<file path="config.mk">
export PLATFORM = asap7
export DESIGN_NAME = cdec8_cu_flat
export DESIGN_NICKNAME = d
export VERILOG_FILES = /design/src/rtl/cdec8_pkg.sv /design/src/rtl/cdec8_cu_if.sv /design/src/rtl/cdec8_cond_eval.sv /design/src/rtl/cdec8_cu.sv /design/src/flat_wrapper.sv
export SDC_FILE = /design/constraint.sdc
export NUM_CORES = 1
export LEC_CHECK = 0
export BUFFER_PORTS_ARGS = -buffer_cell BUFx2_ASAP7_75t_R
export CAP_MARGIN = 20
export CORE_ASPECT_RATIO = 0.6
export CORE_MARGIN = 0.75
export CORE_UTILIZATION = 57
export CORNER = TC
export CTS_BUF_LIST = BUFx16f_ASAP7_75t_R
export CTS_CLUSTER_SIZE = 25
export DETAILED_ROUTE_END_ITERATION = 6
export PLACE_DENSITY = 0.95
export SKIP_CTS_REPAIR_TIMING = 1
export SYNTH_ARGS = -nofsm -noshare
export SYNTH_HDL_FRONTEND = slang
export SYNTH_SLANG_ARGS = --single-unit
</file>
<file path="constraint.sdc">
# times in ps, capacitances in fF
create_clock -name clock -period 483 [get_ports clock]
set_clock_uncertainty 5 [all_clocks]
set_input_delay 96.6 -clock clock [delete_from_list [all_inputs] [get_ports clock]]
set_output_delay 96.6 -clock clock [all_outputs]
set_load 2 [all_outputs]
</file>
<file path="src/rtl/cdec8_pkg.sv">
// cdec8_pkg: shared state, register, ALU and opcode codes for the CDEC8 control unit
package cdec8_pkg;
  typedef enum logic [3:0] {
    ST_RST = 4'h0, ST_F0 = 4'h1, ST_F1 = 4'h2, ST_F2 = 4'h3, ST_D = 4'h4,
    ST_O0 = 4'h5, ST_O1 = 4'h6, ST_O2 = 4'h7, ST_E0 = 4'h8, ST_E1 = 4'h9,
    ST_HALT = 4'hF
  } state_t;
  localparam logic [2:0] XS_PC = 3'd0, XS_A = 3'd1, XS_B = 3'd2, XS_C = 3'd3,
                         XS_R = 3'd4, XS_RDR = 3'd5, XS_FLG = 3'd6, XS_FF = 3'd7;
  localparam logic [2:0] XD_PC = 3'd0, XD_A = 3'd1, XD_B = 3'd2, XD_C = 3'd3,
                         XD_MAR = 3'd4, XD_WDR = 3'd5, XD_T = 3'd6, XD_I = 3'd7;
  localparam logic [1:0] MM_NONE = 2'b00, MM_WR = 2'b01, MM_RD = 2'b10;
  localparam logic [4:0] ALU_THR = 5'h00, ALU_INC = 5'h01, ALU_ADD = 5'h04, ALU_SUB = 5'h05,
                         ALU_AND = 5'h06, ALU_OR = 5'h07, ALU_EOR = 5'h08;
  localparam logic [3:0] OP_NOP = 4'h0, OP_LDI = 4'h1, OP_LD = 4'h2, OP_ST = 4'h3,
                         OP_ADD = 4'h4, OP_SUB = 4'h5, OP_AND = 4'h6, OP_OR = 4'h7,
                         OP_EOR = 4'h8, OP_CMP = 4'h9, OP_JMP = 4'hA, OP_BCC = 4'hB,
                         OP_HLT = 4'hF;
  localparam logic [3:0] CC_AL = 4'd0, CC_Z = 4'd1, CC_NZ = 4'd2, CC_C = 4'd3,
                         CC_NC = 4'd4, CC_S = 4'd5, CC_NS = 4'd6;
  typedef struct packed {
    logic [1:0] mmrw;
    logic       fwr;
    logic       rwr;
    logic [2:0] xdst;
    logic [4:0] aluop;
    logic [2:0] xsrc;
  } ctrl_t;
  localparam ctrl_t CTRL_IDLE = '{mmrw: MM_NONE, fwr: 1'b0, rwr: 1'b0, xdst: XD_T, aluop: ALU_THR, xsrc: XS_FF};
  localparam ctrl_t CTRL_ADR  = '{mmrw: MM_NONE, fwr: 1'b0, rwr: 1'b1, xdst: XD_MAR, aluop: ALU_INC, xsrc: XS_PC};
  localparam ctrl_t CTRL_RD   = '{mmrw: MM_RD, fwr: 1'b0, rwr: 1'b0, xdst: XD_PC, aluop: ALU_THR, xsrc: XS_R};
  function automatic logic [4:0] alu_of(input logic [3:0] op);
    return op == OP_ADD ? ALU_ADD : op == OP_AND ? ALU_AND : op == OP_OR ? ALU_OR :
           op == OP_EOR ? ALU_EOR : ALU_SUB;
  endfunction
  // ra=11 aliases A
  function automatic logic [2:0] reg_of(input logic [1:0] ra);
    return ra == 2'b11 ? XS_A : {1'b0, ra} + 3'd1;
  endfunction
endpackage

</file>
<file path="src/rtl/cdec8_cu_if.sv">
// cdec8_cu_if: control unit <-> data path bundle; step exists only with CDEC8_SINGLE_STEP_EN
interface cdec8_cu_if;
  import cdec8_pkg::*;
  logic [7:0] I;
  logic [2:0] SZCy;
  ctrl_t      ctrl;
  logic [3:0] state;
  logic       halt;
  logic       fetch;
`ifdef CDEC8_SINGLE_STEP_EN
  logic       step;
  modport master(input I, SZCy, step, output ctrl, state, halt, fetch);
  modport slave(output I, SZCy, step, input ctrl, state, halt, fetch);
`else
  modport master(input I, SZCy, output ctrl, state, halt, fetch);
  modport slave(output I, SZCy, input ctrl, state, halt, fetch);
`endif
endinterface

</file>
<file path="src/rtl/cdec8_cond_eval.sv">
// cdec8_cond_eval: branch condition code against live {S,Z,Cy} flags
module cdec8_cond_eval
  import cdec8_pkg::*;
(
  input  logic [3:0] i_cond,
  input  logic [2:0] i_szcy,
  output logic       o_taken
);
  logic w_s, w_z, w_c;
  assign {w_s, w_z, w_c} = i_szcy;
  assign o_taken = i_cond == CC_AL ? 1'b1 : i_cond == CC_Z ? w_z : i_cond == CC_NZ ? !w_z :
                   i_cond == CC_C ? w_c : i_cond == CC_NC ? !w_c : i_cond == CC_S ? w_s :
                   i_cond == CC_NS ? !w_s : 1'b0;
endmodule

</file>
<file path="src/rtl/cdec8_cu.sv">
// cdec8_cu: CDEC8 Moore microsequencer (fetch/decode/operand/execute).
// Define CDEC8_SINGLE_STEP_EN to gate decode on a latched rising edge of step.
module cdec8_cu
  import cdec8_pkg::*;
#(
  parameter int RST_PC_CYC = 1
) (
  input logic          clock,
  input logic          reset,
  cdec8_cu_if.master   cu
);
  state_t     r_state, w_next;
  logic [3:0] r_cnt;
  ctrl_t      w_ctrl;
  logic [3:0] w_op;
  logic [2:0] w_ra;
  logic       w_alu, w_taken, w_go;
  assign w_op  = cu.I[7:4];
  assign w_ra  = reg_of(cu.I[3:2]);
  assign w_alu = w_op >= OP_ADD && w_op <= OP_CMP;
  cdec8_cond_eval u_cond (.i_cond(cu.I[3:0]), .i_szcy(cu.SZCy), .o_taken(w_taken));
`ifdef CDEC8_SINGLE_STEP_EN
  logic r_step_d, r_step_pend;
  // an edge seen during F0 itself still counts for the upcoming decode
  always_ff @(posedge clock or posedge reset)
    if (reset) begin
      r_step_d    <= 1'b0;
      r_step_pend <= 1'b0;
    end else begin
      r_step_d    <= cu.step;
      r_step_pend <= (cu.step & ~r_step_d) | (r_step_pend & (r_state != ST_F0));
    end
  assign w_go = r_step_pend;
`else
  assign w_go = 1'b1;
`endif
  always_ff @(posedge clock or posedge reset)
    if (reset) begin
      r_state <= ST_RST;
      r_cnt   <= 4'(RST_PC_CYC);
    end else begin
      r_state <= w_next;
      r_cnt   <= (r_state == ST_RST && r_cnt > 4'd1) ? r_cnt - 4'd1 : r_cnt;
    end
  always_comb begin
    w_next = r_state;
    w_ctrl = CTRL_IDLE;
    case (r_state)
      ST_RST: w_next = r_cnt <= 4'd1 ? ST_F0 : ST_RST;
      ST_F0: begin
        w_ctrl = CTRL_ADR;
        w_next = ST_F1;
      end
      ST_F1: begin
        w_ctrl = CTRL_RD;
        w_next = ST_F2;
      end
      ST_F2: begin
        w_ctrl.xsrc = XS_RDR;
        w_ctrl.xdst = XD_I;
        w_next = ST_D;
      end
      ST_D: w_next = !w_go ? ST_D : w_op == OP_HLT ? ST_HALT :
                     (w_op == OP_NOP || w_op > OP_BCC) ? ST_F0 : ST_O0;
      ST_O0: begin
        w_ctrl = CTRL_ADR;
        w_next = ST_O1;
      end
      ST_O1: begin
        w_ctrl = CTRL_RD;
        w_next = (w_op == OP_BCC && !w_taken) ? ST_F0 : ST_O2;
      end
      ST_O2: begin
        w_ctrl.xsrc = XS_RDR;
        w_ctrl.xdst = w_op == OP_LDI ? w_ra : (w_op == OP_LD || w_op == OP_ST) ? XD_MAR :
                      w_alu ? XD_T : XD_PC;
        w_next = (w_op == OP_LDI || w_op == OP_JMP || w_op == OP_BCC) ? ST_F0 : ST_E0;
      end
      ST_E0: begin
        w_next = w_op == OP_CMP ? ST_F0 : ST_E1;
        if (w_op == OP_LD) w_ctrl.mmrw = MM_RD;
        else if (w_op == OP_ST) begin
          w_ctrl.xsrc = w_ra;
          w_ctrl.xdst = XD_WDR;
        end else if (w_alu) begin
          w_ctrl.xsrc  = w_ra;
          w_ctrl.aluop = alu_of(w_op);
          w_ctrl.rwr   = 1'b1;
          w_ctrl.fwr   = 1'b1;
        end
      end
      ST_E1: begin
        w_next = ST_F0;
        if (w_op == OP_LD) begin
          w_ctrl.xsrc = XS_RDR;
          w_ctrl.xdst = w_ra;
        end else if (w_op == OP_ST) w_ctrl.mmrw = MM_WR;
        else if (w_alu) begin
          w_ctrl.xsrc = XS_R;
          w_ctrl.xdst = w_ra;
        end
      end
      ST_HALT: w_next = ST_HALT;
      default: w_next = ST_RST;
    endcase
  end
  assign cu.ctrl  = w_ctrl;
  assign cu.state = r_state;
  assign cu.halt  = r_state == ST_HALT;
  assign cu.fetch = r_state == ST_F0;
endmodule

</file>
<file path="src/flat_wrapper.sv">
// flat-port wrapper written by rule: the top's interface ports become plain ports
module cdec8_cu_flat import cdec8_pkg::*;
#(
  parameter int RST_PC_CYC = 1
)
  (clock, reset, cu_I, cu_SZCy, cu_ctrl, cu_state, cu_halt, cu_fetch);
  cdec8_cu_if cu_i ();
  input logic clock;
  input logic reset;
  input wire logic [$bits(cu_i.I)-1:0] cu_I;
  input wire logic [$bits(cu_i.SZCy)-1:0] cu_SZCy;
  output wire logic [$bits(cu_i.ctrl)-1:0] cu_ctrl;
  output wire logic [$bits(cu_i.state)-1:0] cu_state;
  output wire logic [$bits(cu_i.halt)-1:0] cu_halt;
  output wire logic [$bits(cu_i.fetch)-1:0] cu_fetch;
  assign cu_i.I = cu_I;
  assign cu_i.SZCy = cu_SZCy;
  assign cu_ctrl = cu_i.ctrl;
  assign cu_state = cu_i.state;
  assign cu_halt = cu_i.halt;
  assign cu_fetch = cu_i.fetch;
  cdec8_cu #(.RST_PC_CYC(RST_PC_CYC)) u_core (.clock(clock), .reset(reset), .cu(cu_i));
endmodule
</file>
==> results of run 1 <==
[area by class of cell]
class	count	share of cell area [%]
Multi-Input combinational cell	105	57.6
Tap cell	28	4.23
Sequential cell	8	15.7
Clock buffer	3	4.99
Tie cell	9	2.04
Inverter	12	2.87
Timing Repair Buffer	33	12.5
[metrics by stage]
step / setup WS, ps / cell area, µm²
2_1_floorplan: 133 / 16.1
3_3_place_gp: 87.8 / 18.3
3_5_place_dp: 81.7 / 18.3
4_1_cts: 64.7 / 19.3
5_1_grt: 52.6 / 19.3
6_report: 61.2 / 19.3
[sequential cells by signal (all words and copies together) (netlist names)]
register	flops
u_core.cu.state	4
u_core.r_cnt	4
[routing by layer]
| layer | share of wire, % | wire length [µm] | global-route usage [%] |
|---|---|---|---|
| M6 | 0 | 0 | 0 |
| M4 | 18 | 74 | 4.47 |
| M7 | 0 | 0 | 0 |
| M5 | 4.2 | 17 | 3.22 |
| M2 | 32 | 130 | 25.8 |
| M3 | 45 | 185 | 22.9 |
[power by group]
part / switching, W / internal [W] / leakage, nW
Clock: 0.0000106 / 0.0000428 / 1.53
Sequential: 0.0000140 / 0.0000223 / 1.23
Combinational: 0.0000796 / 0.0000804 / 13.6
Total: 0.000104 / 0.000145 / 16.3
[worst max path at each step]
stage                 endpoint  slack, ps                from
global route        cu_ctrl[9]         53  u_core.cu.state[0]
CTS                 cu_ctrl[9]         65  u_core.cu.state[0]
global placement    cu_ctrl[1]         88             cu_I[7]
floorplan           cu_ctrl[1]        133             cu_I[5]
detailed placement  cu_ctrl[1]         82             cu_I[7]
finish              cu_ctrl[9]         61  u_core.cu.state[0]
[kinds of logic (layout without fill, tap and decap cells)]
| group | count (synthesis) | count (layout) | share of synthesized area [%] |
|---|---|---|---|
| DFF | 8 | 8 | 19.2 |
| xor gates and xnor gates | 6 | 6 | 6.09 |
| other | 2 | 9 | 0.554 |
| and+or+nand+nor | 64 | 64 | 41.1 |
| AOI/OAI and AO/OA | 35 | 35 | 23.2 |
| buffers and inverters | 21 | 48 | 9.96 |
[layout by cell type (no fill, tap or decap), types with 5 or more instances in the layout]
cell,instances
AND2x2,10
AND2x4,5
AND3x1,14
AO21x1,18
BUFx2,32
DFFASRHQNx1,8
INVx1,10
OR3x1,8
TIEHIx1,8
XNOR2x2,5
==> results.txt, run 1 <==
Top-area cell type share of the netlist area: 19.2%
Worst R2R End: u_core.r_cnt[1]
Skew-Pair Late Insertion Delay: 35 ps
Worst-Margin Slew: 127 ps
Most frequent cell after synthesis: AO21x1
Sequential fraction of the synthesis area: 19.2%
Area Growth Syn to Fin: 22.0%
Ys async rst share: 100%
Top post-synthesis cells by count: AO21x1 (18), AND3x1 (14), AND2x2 (10), INVx1 (10)
Vias in the first global route: 1369
Ys flop type: DFFASRHQNx1
Pins Over Slew Limit: 0
Port bufs: 32
Arrival @ worst endpoint: 320 ps
Pin count of the biggest net entering global routing: 16
Placed cell count: 195
Fin cells: 198
Critical path data required time: 381 ps
Die X-Extent: 8.30 µm
IO Pins: 34
FMAX: 2370 MHz
Hold Crit Endpoint: u_core.r_cnt[3]
Worst-case reg-to-reg path depth: 5
Initial DRC count: 44
Max-cap violations: 0
Antenna Cells: 0
Synth area leader: DFFASRHQNx1
Total Power: 0.000250 W
Synth Warn #: 1
Die ar.: 46.3 µm²
CTS root buf: BUFx16f
Status: finished, final reports clean
Post-route ant nets: 0
CTS max path bufs: 2
PwrDens: 12900 mW/mm²
GRT Overall Usage: 11.6%
Initial Util: 61.9%
WHS Path Cells: 1
Critical Path End Type: output port
Hold WC Path Type: flop to flop
Ranking of synthesized cells by area: DFFASRHQNx1 (19%), AO21x1 (10%), AND3x1 (7.7%)
Relative slew margins: 60.4%
RSZ-0062 raised after global routing: no
Synth cell types: 32
Fillers: 122
CP cell instances: BUFx3 -> INVx1 -> AO21x1 -> AO221x1 -> AO221x1 -> AO21x1 -> BUFx2
Slowest stage delay, CP: 54 ps
Clock Pin Slew Worst Setup and Hold Paths: 7 ps
Vias post-DR: 1504
Yosys reg bits: 8
Crit path kind: flop to output port
Total core area: 25.5 µm²
WHS: 52.9 ps
TritonRoute pass-1 iters: 4
H-tree levels: 1
Rows: 14
Routed Wire Length: 409 µm
Wirelength per Cell: 2.07 µm
Dpl hpwl: 303 µm
Vias per cell: 7.60
Start point of the worst hold path: u_core.r_cnt[3]
Detailed-route DRC error count: 0
Critical path buffers and inverters: 3
CTS tree: built
Top delay family on crit path: compound AO/OA/AOI/OAI gates
Startpoint Class: flop
VDD IR max: 2500 µV
Finished Core Util: 75.6%
Crit path max fanout: 15
Register area: 3.03 µm²
Leakage: 16.3 nW
Cell count along the critical path: 7
Layout cell share with drive strength beyond 1: 42.4%
FF-to-FF Start: u_core.cu.state[0]
Cts bufs inserted: 3
FF-to-FF setup slack: 205 ps
Fin. Hold Viols: 0
Setup TNS: 0 ps
# setup viols final: 0
Die Height: 5.58 µm
Period Utilization, post-route: 87.3%
Gpl congestion: 0.523
Slowest stage cell on the critical path: INVx1
Global-route wire length before repair: 644 µm
Final Critical Period: 422 ps
Clock sinks: 8
Grt ovf: 0
Footprint of the multi-input gates: 11.1 µm²
Gate Count Post-Synth: 136
Mean area per synthesized cell: 0.116 µm²
Nets: 185
Mapped Area: 15.8 µm²
Note: power is estimated with default switching activity, not from simulation.
==> run 2: changes to the inputs <==
- BUFFER_PORTS_ARGS: -buffer_cell BUFx2_ASAP7_75t_R -> unset
- CORE_ASPECT_RATIO: 0.6 -> unset
- CORE_UTILIZATION: 57 -> 65
- CTS_BUF_LIST: BUFx16f_ASAP7_75t_R -> unset
- DONT_BUFFER_PORTS: unset -> 1
- PLACE_DENSITY: 0.95 -> 0.94
==> results.txt, run 2 (synthesis results as in run 1) <==
Initial DRC count: 72 (+64%)
Antenna Cells: 0 (unchanged)
CP cell instances: INVx2 -> AO21x1 -> AO221x1 -> AO221x1 -> AO21x1
Pins Over Slew Limit: 0 (unchanged)
Relative slew margins: 61.2% (+0.83 points)
PwrDens: 10700 mW/mm² (-17%)
M2 Wirelength: 97 µm (-25%)
Slowest stage delay, CP: 109 ps (+55 ps)
Die Height: 6.43 µm (+15%)
Rows: 18 (+4)
Top delay family on crit path: compound AO/OA/AOI/OAI gates
Period Utilization, post-route: 84.4% (-2.9 points)
M3 wire len: 158 µm (-15%)
WHS: 48.6 ps (-4.30 ps)
Detailed-route DRC error count: 0 (unchanged)
Vias post-DR: 1331 (-12%)
Vias per cell: 7.65 (+0.70%)
FMAX: 2450 MHz (+3.5%)
Hold WC Path Type: primary input to async pin
Area Growth Syn to Fin: 4.06%
H-tree levels: 1 (unchanged)
Max-cap violations: 0 (unchanged)
DR WL M4: 51 µm (-31%)
FF-to-FF setup slack: 202 ps (-3 ps)
Crit path max fanout: 14 (-1)
Gpl congestion: 0.525 (+0.33%)
Clock Pin Slew Worst Setup and Hold Paths: 15 ps (+7 ps)
Critical Path End Type: output port
RSZ-0062 raised after global routing: no
Vias in the first global route: 1188 (-13%)
Fillers: 131 (+7.4%)
Setup TNS: 0 ps (unchanged)
Die ar.: 41.4 µm² (-11%)
IO Pins: 34 (unchanged)
Startpoint Class: flop
Worst-Margin Slew: 124 ps (-2.66 ps)
Nets: 153 (-17%)
Wirelength per Cell: 1.87 µm (-9.3%)
Clock sinks: 8 (unchanged)
Crit path kind: flop to output port
Skew-Pair Late Insertion Delay: 37 ps (+2 ps)
VDD IR max: 4350 µV (+74%)
Worst setup startpoint: u_core.cu.state[3]
Slowest stage cell on the critical path: DFFASRHQNx1
Critical path data required time: 381 ps (about the same)
Status: finished, final reports clean
Pin count of the biggest net entering global routing: 16 (unchanged)
CTS max path bufs: 2 (unchanged)
Die X-Extent: 6.43 µm (-22%)
FF-to-FF Start: u_core.cu.state[0]
# setup viols final: 0 (unchanged)
Global-route wire length before repair: 520 µm (-19%)
Arrival @ worst endpoint: 306 ps (-14 ps)
Commonest non-fill, non-tap cells in the layout: AO21x1 (18), AND3x1 (14), INVx1 (10), AND2x2 (10)
Routed Wire Length: 326 µm (-20%)
Grt ovf: 0 (unchanged)
CTS tree: built
Final Critical Period: 408 ps (-14.2 ps)
Leakage: 12.2 nW (-25%)
CTS root buf: BUFx2
Initial Util: 66.2% (+4.2 points)
Fin. Hold Viols: 0 (unchanged)
Cts bufs inserted: 3 (unchanged)
Dpl hpwl: 261 µm (-14%)
Worst-case reg-to-reg path depth: 5 (unchanged)
Critical path buffers and inverters: 1 (-2)
GRT Overall Usage: 9.58% (-2.0 points)
Layout cell share with drive strength beyond 1: 29.0% (-13 points)
Worst R2R End: u_core.r_cnt[1]
Most common cell after layout, fill and taps aside: AO21x1
Port bufs: 0 (-100%)
TritonRoute pass-1 iters: 2 (-2)
Total core area: 23.9 µm² (-6.4%)
Post-route ant nets: 0 (unchanged)
## run 2: cell types whose count changed in the layout (fill, tap and decap cells not counted), sizes merged
cell / change
BUF: -32
## run 2: where the power goes
part / leakage, nW / switching [W] / internal [W] / total, W
Sequential: 1.23 / 0.0000134 / 0.0000222 / 0.0000356
Combinational: 10.8 / 0.0000685 / 0.0000599 / 0.000128
Clock: 0.205 / 0.00000598 / 0.00000633 / 0.0000123
Total: 12.2 / 0.0000878 / 0.0000884 / 0.000176
## run 2: area by class of cell
| class | count | area, µm² | area share, % |
|---|---|---|---|
| clock buffer | 3 | 0.219 | 1.33 |
| inverter | 12 | 0.554 | 3.37 |
| multi-input combinational | 105 | 11.1 | 67.6 |
| sequential | 8 | 3.03 | 18.4 |
| tap | 36 | 1.05 | 6.38 |
| tie | 9 | 0.394 | 2.39 |
| timing repair buffer | 1 | 0.0875 | 0.532 |
## run 2: worst max path at each step
stage | end | cells after the start
finish | cu_ctrl[9] | 5
global route | cu_ctrl[9] | 5
CTS | cu_ctrl[9] | 5
global placement | cu_ctrl[9] | 5
floorplan | cu_ctrl[1] | 6
detailed placement | cu_ctrl[9] | 5
## run 2: metal layers
| layer | track usage, % | share of wire [%] | vias to the layer above |
|---|---|---|---|
| M7 | 0 | 0 | - |
| M6 | 0 | 0 | 0 |
| M5 | 2.75 | 5.8 | 0 |
| M4 | 4.38 | 16 | 31 |
| M3 | 19.5 | 48 | 138 |
| M2 | 19.9 | 30 | 682 |
| M1 | - | - | 480 |
## run 2: stage by stage
stage	utilization [%]	setup slack (ps)	std cells	area [µm²]	total power, W
5_1_grt	68.9	68.2	174	16.4	0.000182
2_1_floorplan	-	133	143	16.1	0.000161
3_3_place_gp	67.9	123	171	16.2	0.000161
6_report	68.9	75.4	174	16.4	0.000176
4_1_cts	68.9	78.9	174	16.4	0.000175
3_5_place_dp	67.9	120	171	16.2	0.000163
## run 2: worst register-to-register path, stage delays in order, from the launching register on
cell and delay (ps):
DFFASRHQNx1 56, BUFx3 33, INVx1 63, NOR3x1 45, AND2x2 34, XNOR2x2 29
==> run 3: changes to the inputs <==
- CORE_ASPECT_RATIO: unset -> 0.6
- CORE_UTILIZATION: 65 -> 56
- PLACE_DENSITY: 0.94 -> 0.87
- clock period: 483 -> 340 ps (I/O delays scaled with it)
==> results.txt, run 3 (synthesis results as in run 1) <==
Vias post-DR: 1344 (+0.98%)
DR WL M4: 72 µm (+41%)
Relative slew margins: 71.6% (+10 points)
IO Pins: 34 (unchanged)
Arrival @ worst endpoint: 266 ps (-40 ps)
Total core area: 27.6 µm² (+15%)
Leakage: 13.8 nW (+13%)
M2 Wirelength: 118 µm (+22%)
Slowest stage delay, CP: 82 ps (-27 ps)
Vias per cell: 7.59 (-0.73%)
Wirelength per Cell: 1.98 µm (+5.8%)
Worst-case reg-to-reg path depth: 5 (unchanged)
Startpoint Class: flop
Critical Path Most Common Cell: AO221x1
Skew-Pair Late Insertion Delay: 37 ps (about the same)
Initial DRC count: 29 (-60%)
Rows: 15 (-3)
Final Critical Period: 339 ps
M3 wire len: 147 µm (-7.0%)
M4 global-route usage: 5.78% (+1.4 points)
Clock Pin Slew Worst Setup and Hold Paths: 15 ps (about the same)
Antenna Cells: 0 (unchanged)
Period Utilization, post-route: 99.8%
CP cell instances: BUFx3 -> AND3x1 -> AO221x1 -> AO221x1 -> AO21x1
Gpl congestion: 0.545 (+3.9%)
Critical path data required time: 267 ps (-114 ps)
Die ar.: 46.9 µm² (+13%)
Worst-Margin Slew: 91.0 ps (-33.2 ps)
M3 Use GR: 15.9% (-3.6 points)
GRT Overall Usage: 9.23% (-0.34 points)
Setup TNS: 0 ps (unchanged)
Finished Cell Area: 17.2 µm² (+4.9%)
GRT busiest layer: M2
Critical path buffers and inverters: 1 (unchanged)
Pins Over Slew Limit: 0 (unchanged)
Max-cap violations: 0 (unchanged)
Global-route wire length before repair: 534 µm (+2.7%)
CTS max path bufs: 2 (unchanged)
TritonRoute pass-1 iters: 4 (+2)
Placed cell count: 170 (-0.58%)
PwrDens: 16300 mW/mm² (+52%)
Crit path max fanout: 5 (-9)
Layout cell share with drive strength beyond 1: 34.7% (+5.7 points)
Hold WC Path Type: primary input to async pin
Die X-Extent: 8.36 µm (+30%)
FF-to-FF setup slack: 88 ps (-114 ps)
VDD IR max: 2810 µV (-35%)
Worst R2R End: u_core.r_cnt[1]
# setup viols final: 0 (unchanged)
Detailed-route DRC error count: 0 (unchanged)
FF-to-FF Start: u_core.cu.state[0]
Critical Path End Type: output port
M2 usage: 22.4% (+2.5 points)
Fin. Hold Viols: 0 (unchanged)
Initial Util: 57.4% (-8.8 points)
Crit path kind: flop to output port
Slowest stage cell on the critical path: DFFASRHQNx1
Vias in the first global route: 1179 (-0.76%)
Nets: 162 (+5.9%)
Placement Cell Area: 16.5 µm² (+1.6%)
Routed Wire Length: 351 µm (+7.7%)
Port bufs: 0 (unchanged)
FMAX: 2950 MHz
Dpl hpwl: 275 µm (+5.6%)
CTS tree: built
Status: finished, final reports clean
Fin cells: 177 (+1.7%)
Die Height: 5.62 µm (-13%)
Commonest non-fill, non-tap cells in the layout: AO21x1 (18), AND3x1 (14), AND2x2 (10)
Grt ovf: 0 (unchanged)
H-tree levels: 1 (unchanged)
Pin count of the biggest net entering global routing: 13 (-3)
Cts bufs inserted: 3 (unchanged)
Top delay family on crit path: compound AO/OA/AOI/OAI gates
RSZ-0062 raised after global routing: yes
CTS root buf: BUFx2
Most common cell after layout, fill and taps aside: AO21x1
Area Growth Syn to Fin: 9.13%
Clock sinks: 8 (unchanged)
Post-route ant nets: 0 (unchanged)
## run 3: cell types whose count changed in the layout (fill, tap and decap cells not counted), sizes merged
cell and change:
BUF +9
## run 3: layer usage
layer / share of wire, % / vias up
M7: 0 / -
M6: 0 / 0
M5: 3.4 / 0
M4: 21 / 22
M3: 42 / 150
M2: 34 / 674
M1: - / 498
## run 3: worst register-to-register path, stage delays in order, from the launching register on
cell and delay, ps:
DFFASRHQNx1 61, INVx1 50, BUFx3 39, NOR3x1 21
AND2x2 29, XNOR2x2 30
## run 3: power breakdown
part | internal (W) | switching (W) | leakage [nW] | total (W)
logic | 0.000107 | 0.000118 | 12.3 | 0.000225
registers | 0.0000315 | 0.00000732 | 1.23 | 0.0000388
clock network | 0.00000900 | 0.00000885 | 0.205 | 0.0000179
total | 0.000148 | 0.000134 | 13.8 | 0.000282
## run 3: final cells by class
| type | count | area, µm² |
|---|---|---|
| Clock buffer | 3 | 0.219 |
| Tie cell | 9 | 0.394 |
| Sequential cell | 8 | 3.03 |
| Inverter | 12 | 0.569 |
| Timing Repair Buffer | 10 | 0.991 |
| Tap cell | 30 | 0.875 |
| Fill cell | 147 | 10.3 |
| Multi-Input combinational cell | 105 | 11.2 |
## run 3: how the worst max path moves through the flow
stage,from,to,cells after the start
2_1_floorplan,cu_I[5],cu_ctrl[1],6
3_3_place_gp,u_core.cu.state[3],cu_ctrl[1],4
3_5_place_dp,u_core.cu.state[1],cu_ctrl[0],5
4_1_cts,u_core.cu.state[1],cu_ctrl[0],5
5_1_grt,u_core.cu.state[1],cu_ctrl[0],6
6_report,u_core.cu.state[1],cu_ctrl[9],5
## run 3: metrics by stage
step	total power, W	worst slack (ps)	utilization, %	hold WS, ps
final	0.000282	0.614	62.6	21.1
after CTS	0.000263	-2.85	60.6	20.9
after global routing	0.000293	-6.95	62.6	19.0
after floorplan	0.000228	47.0	-	48.4
after detailed placement	0.000245	39.9	59.8	52.4
after global placement	0.000242	44.0	59.8	51.5
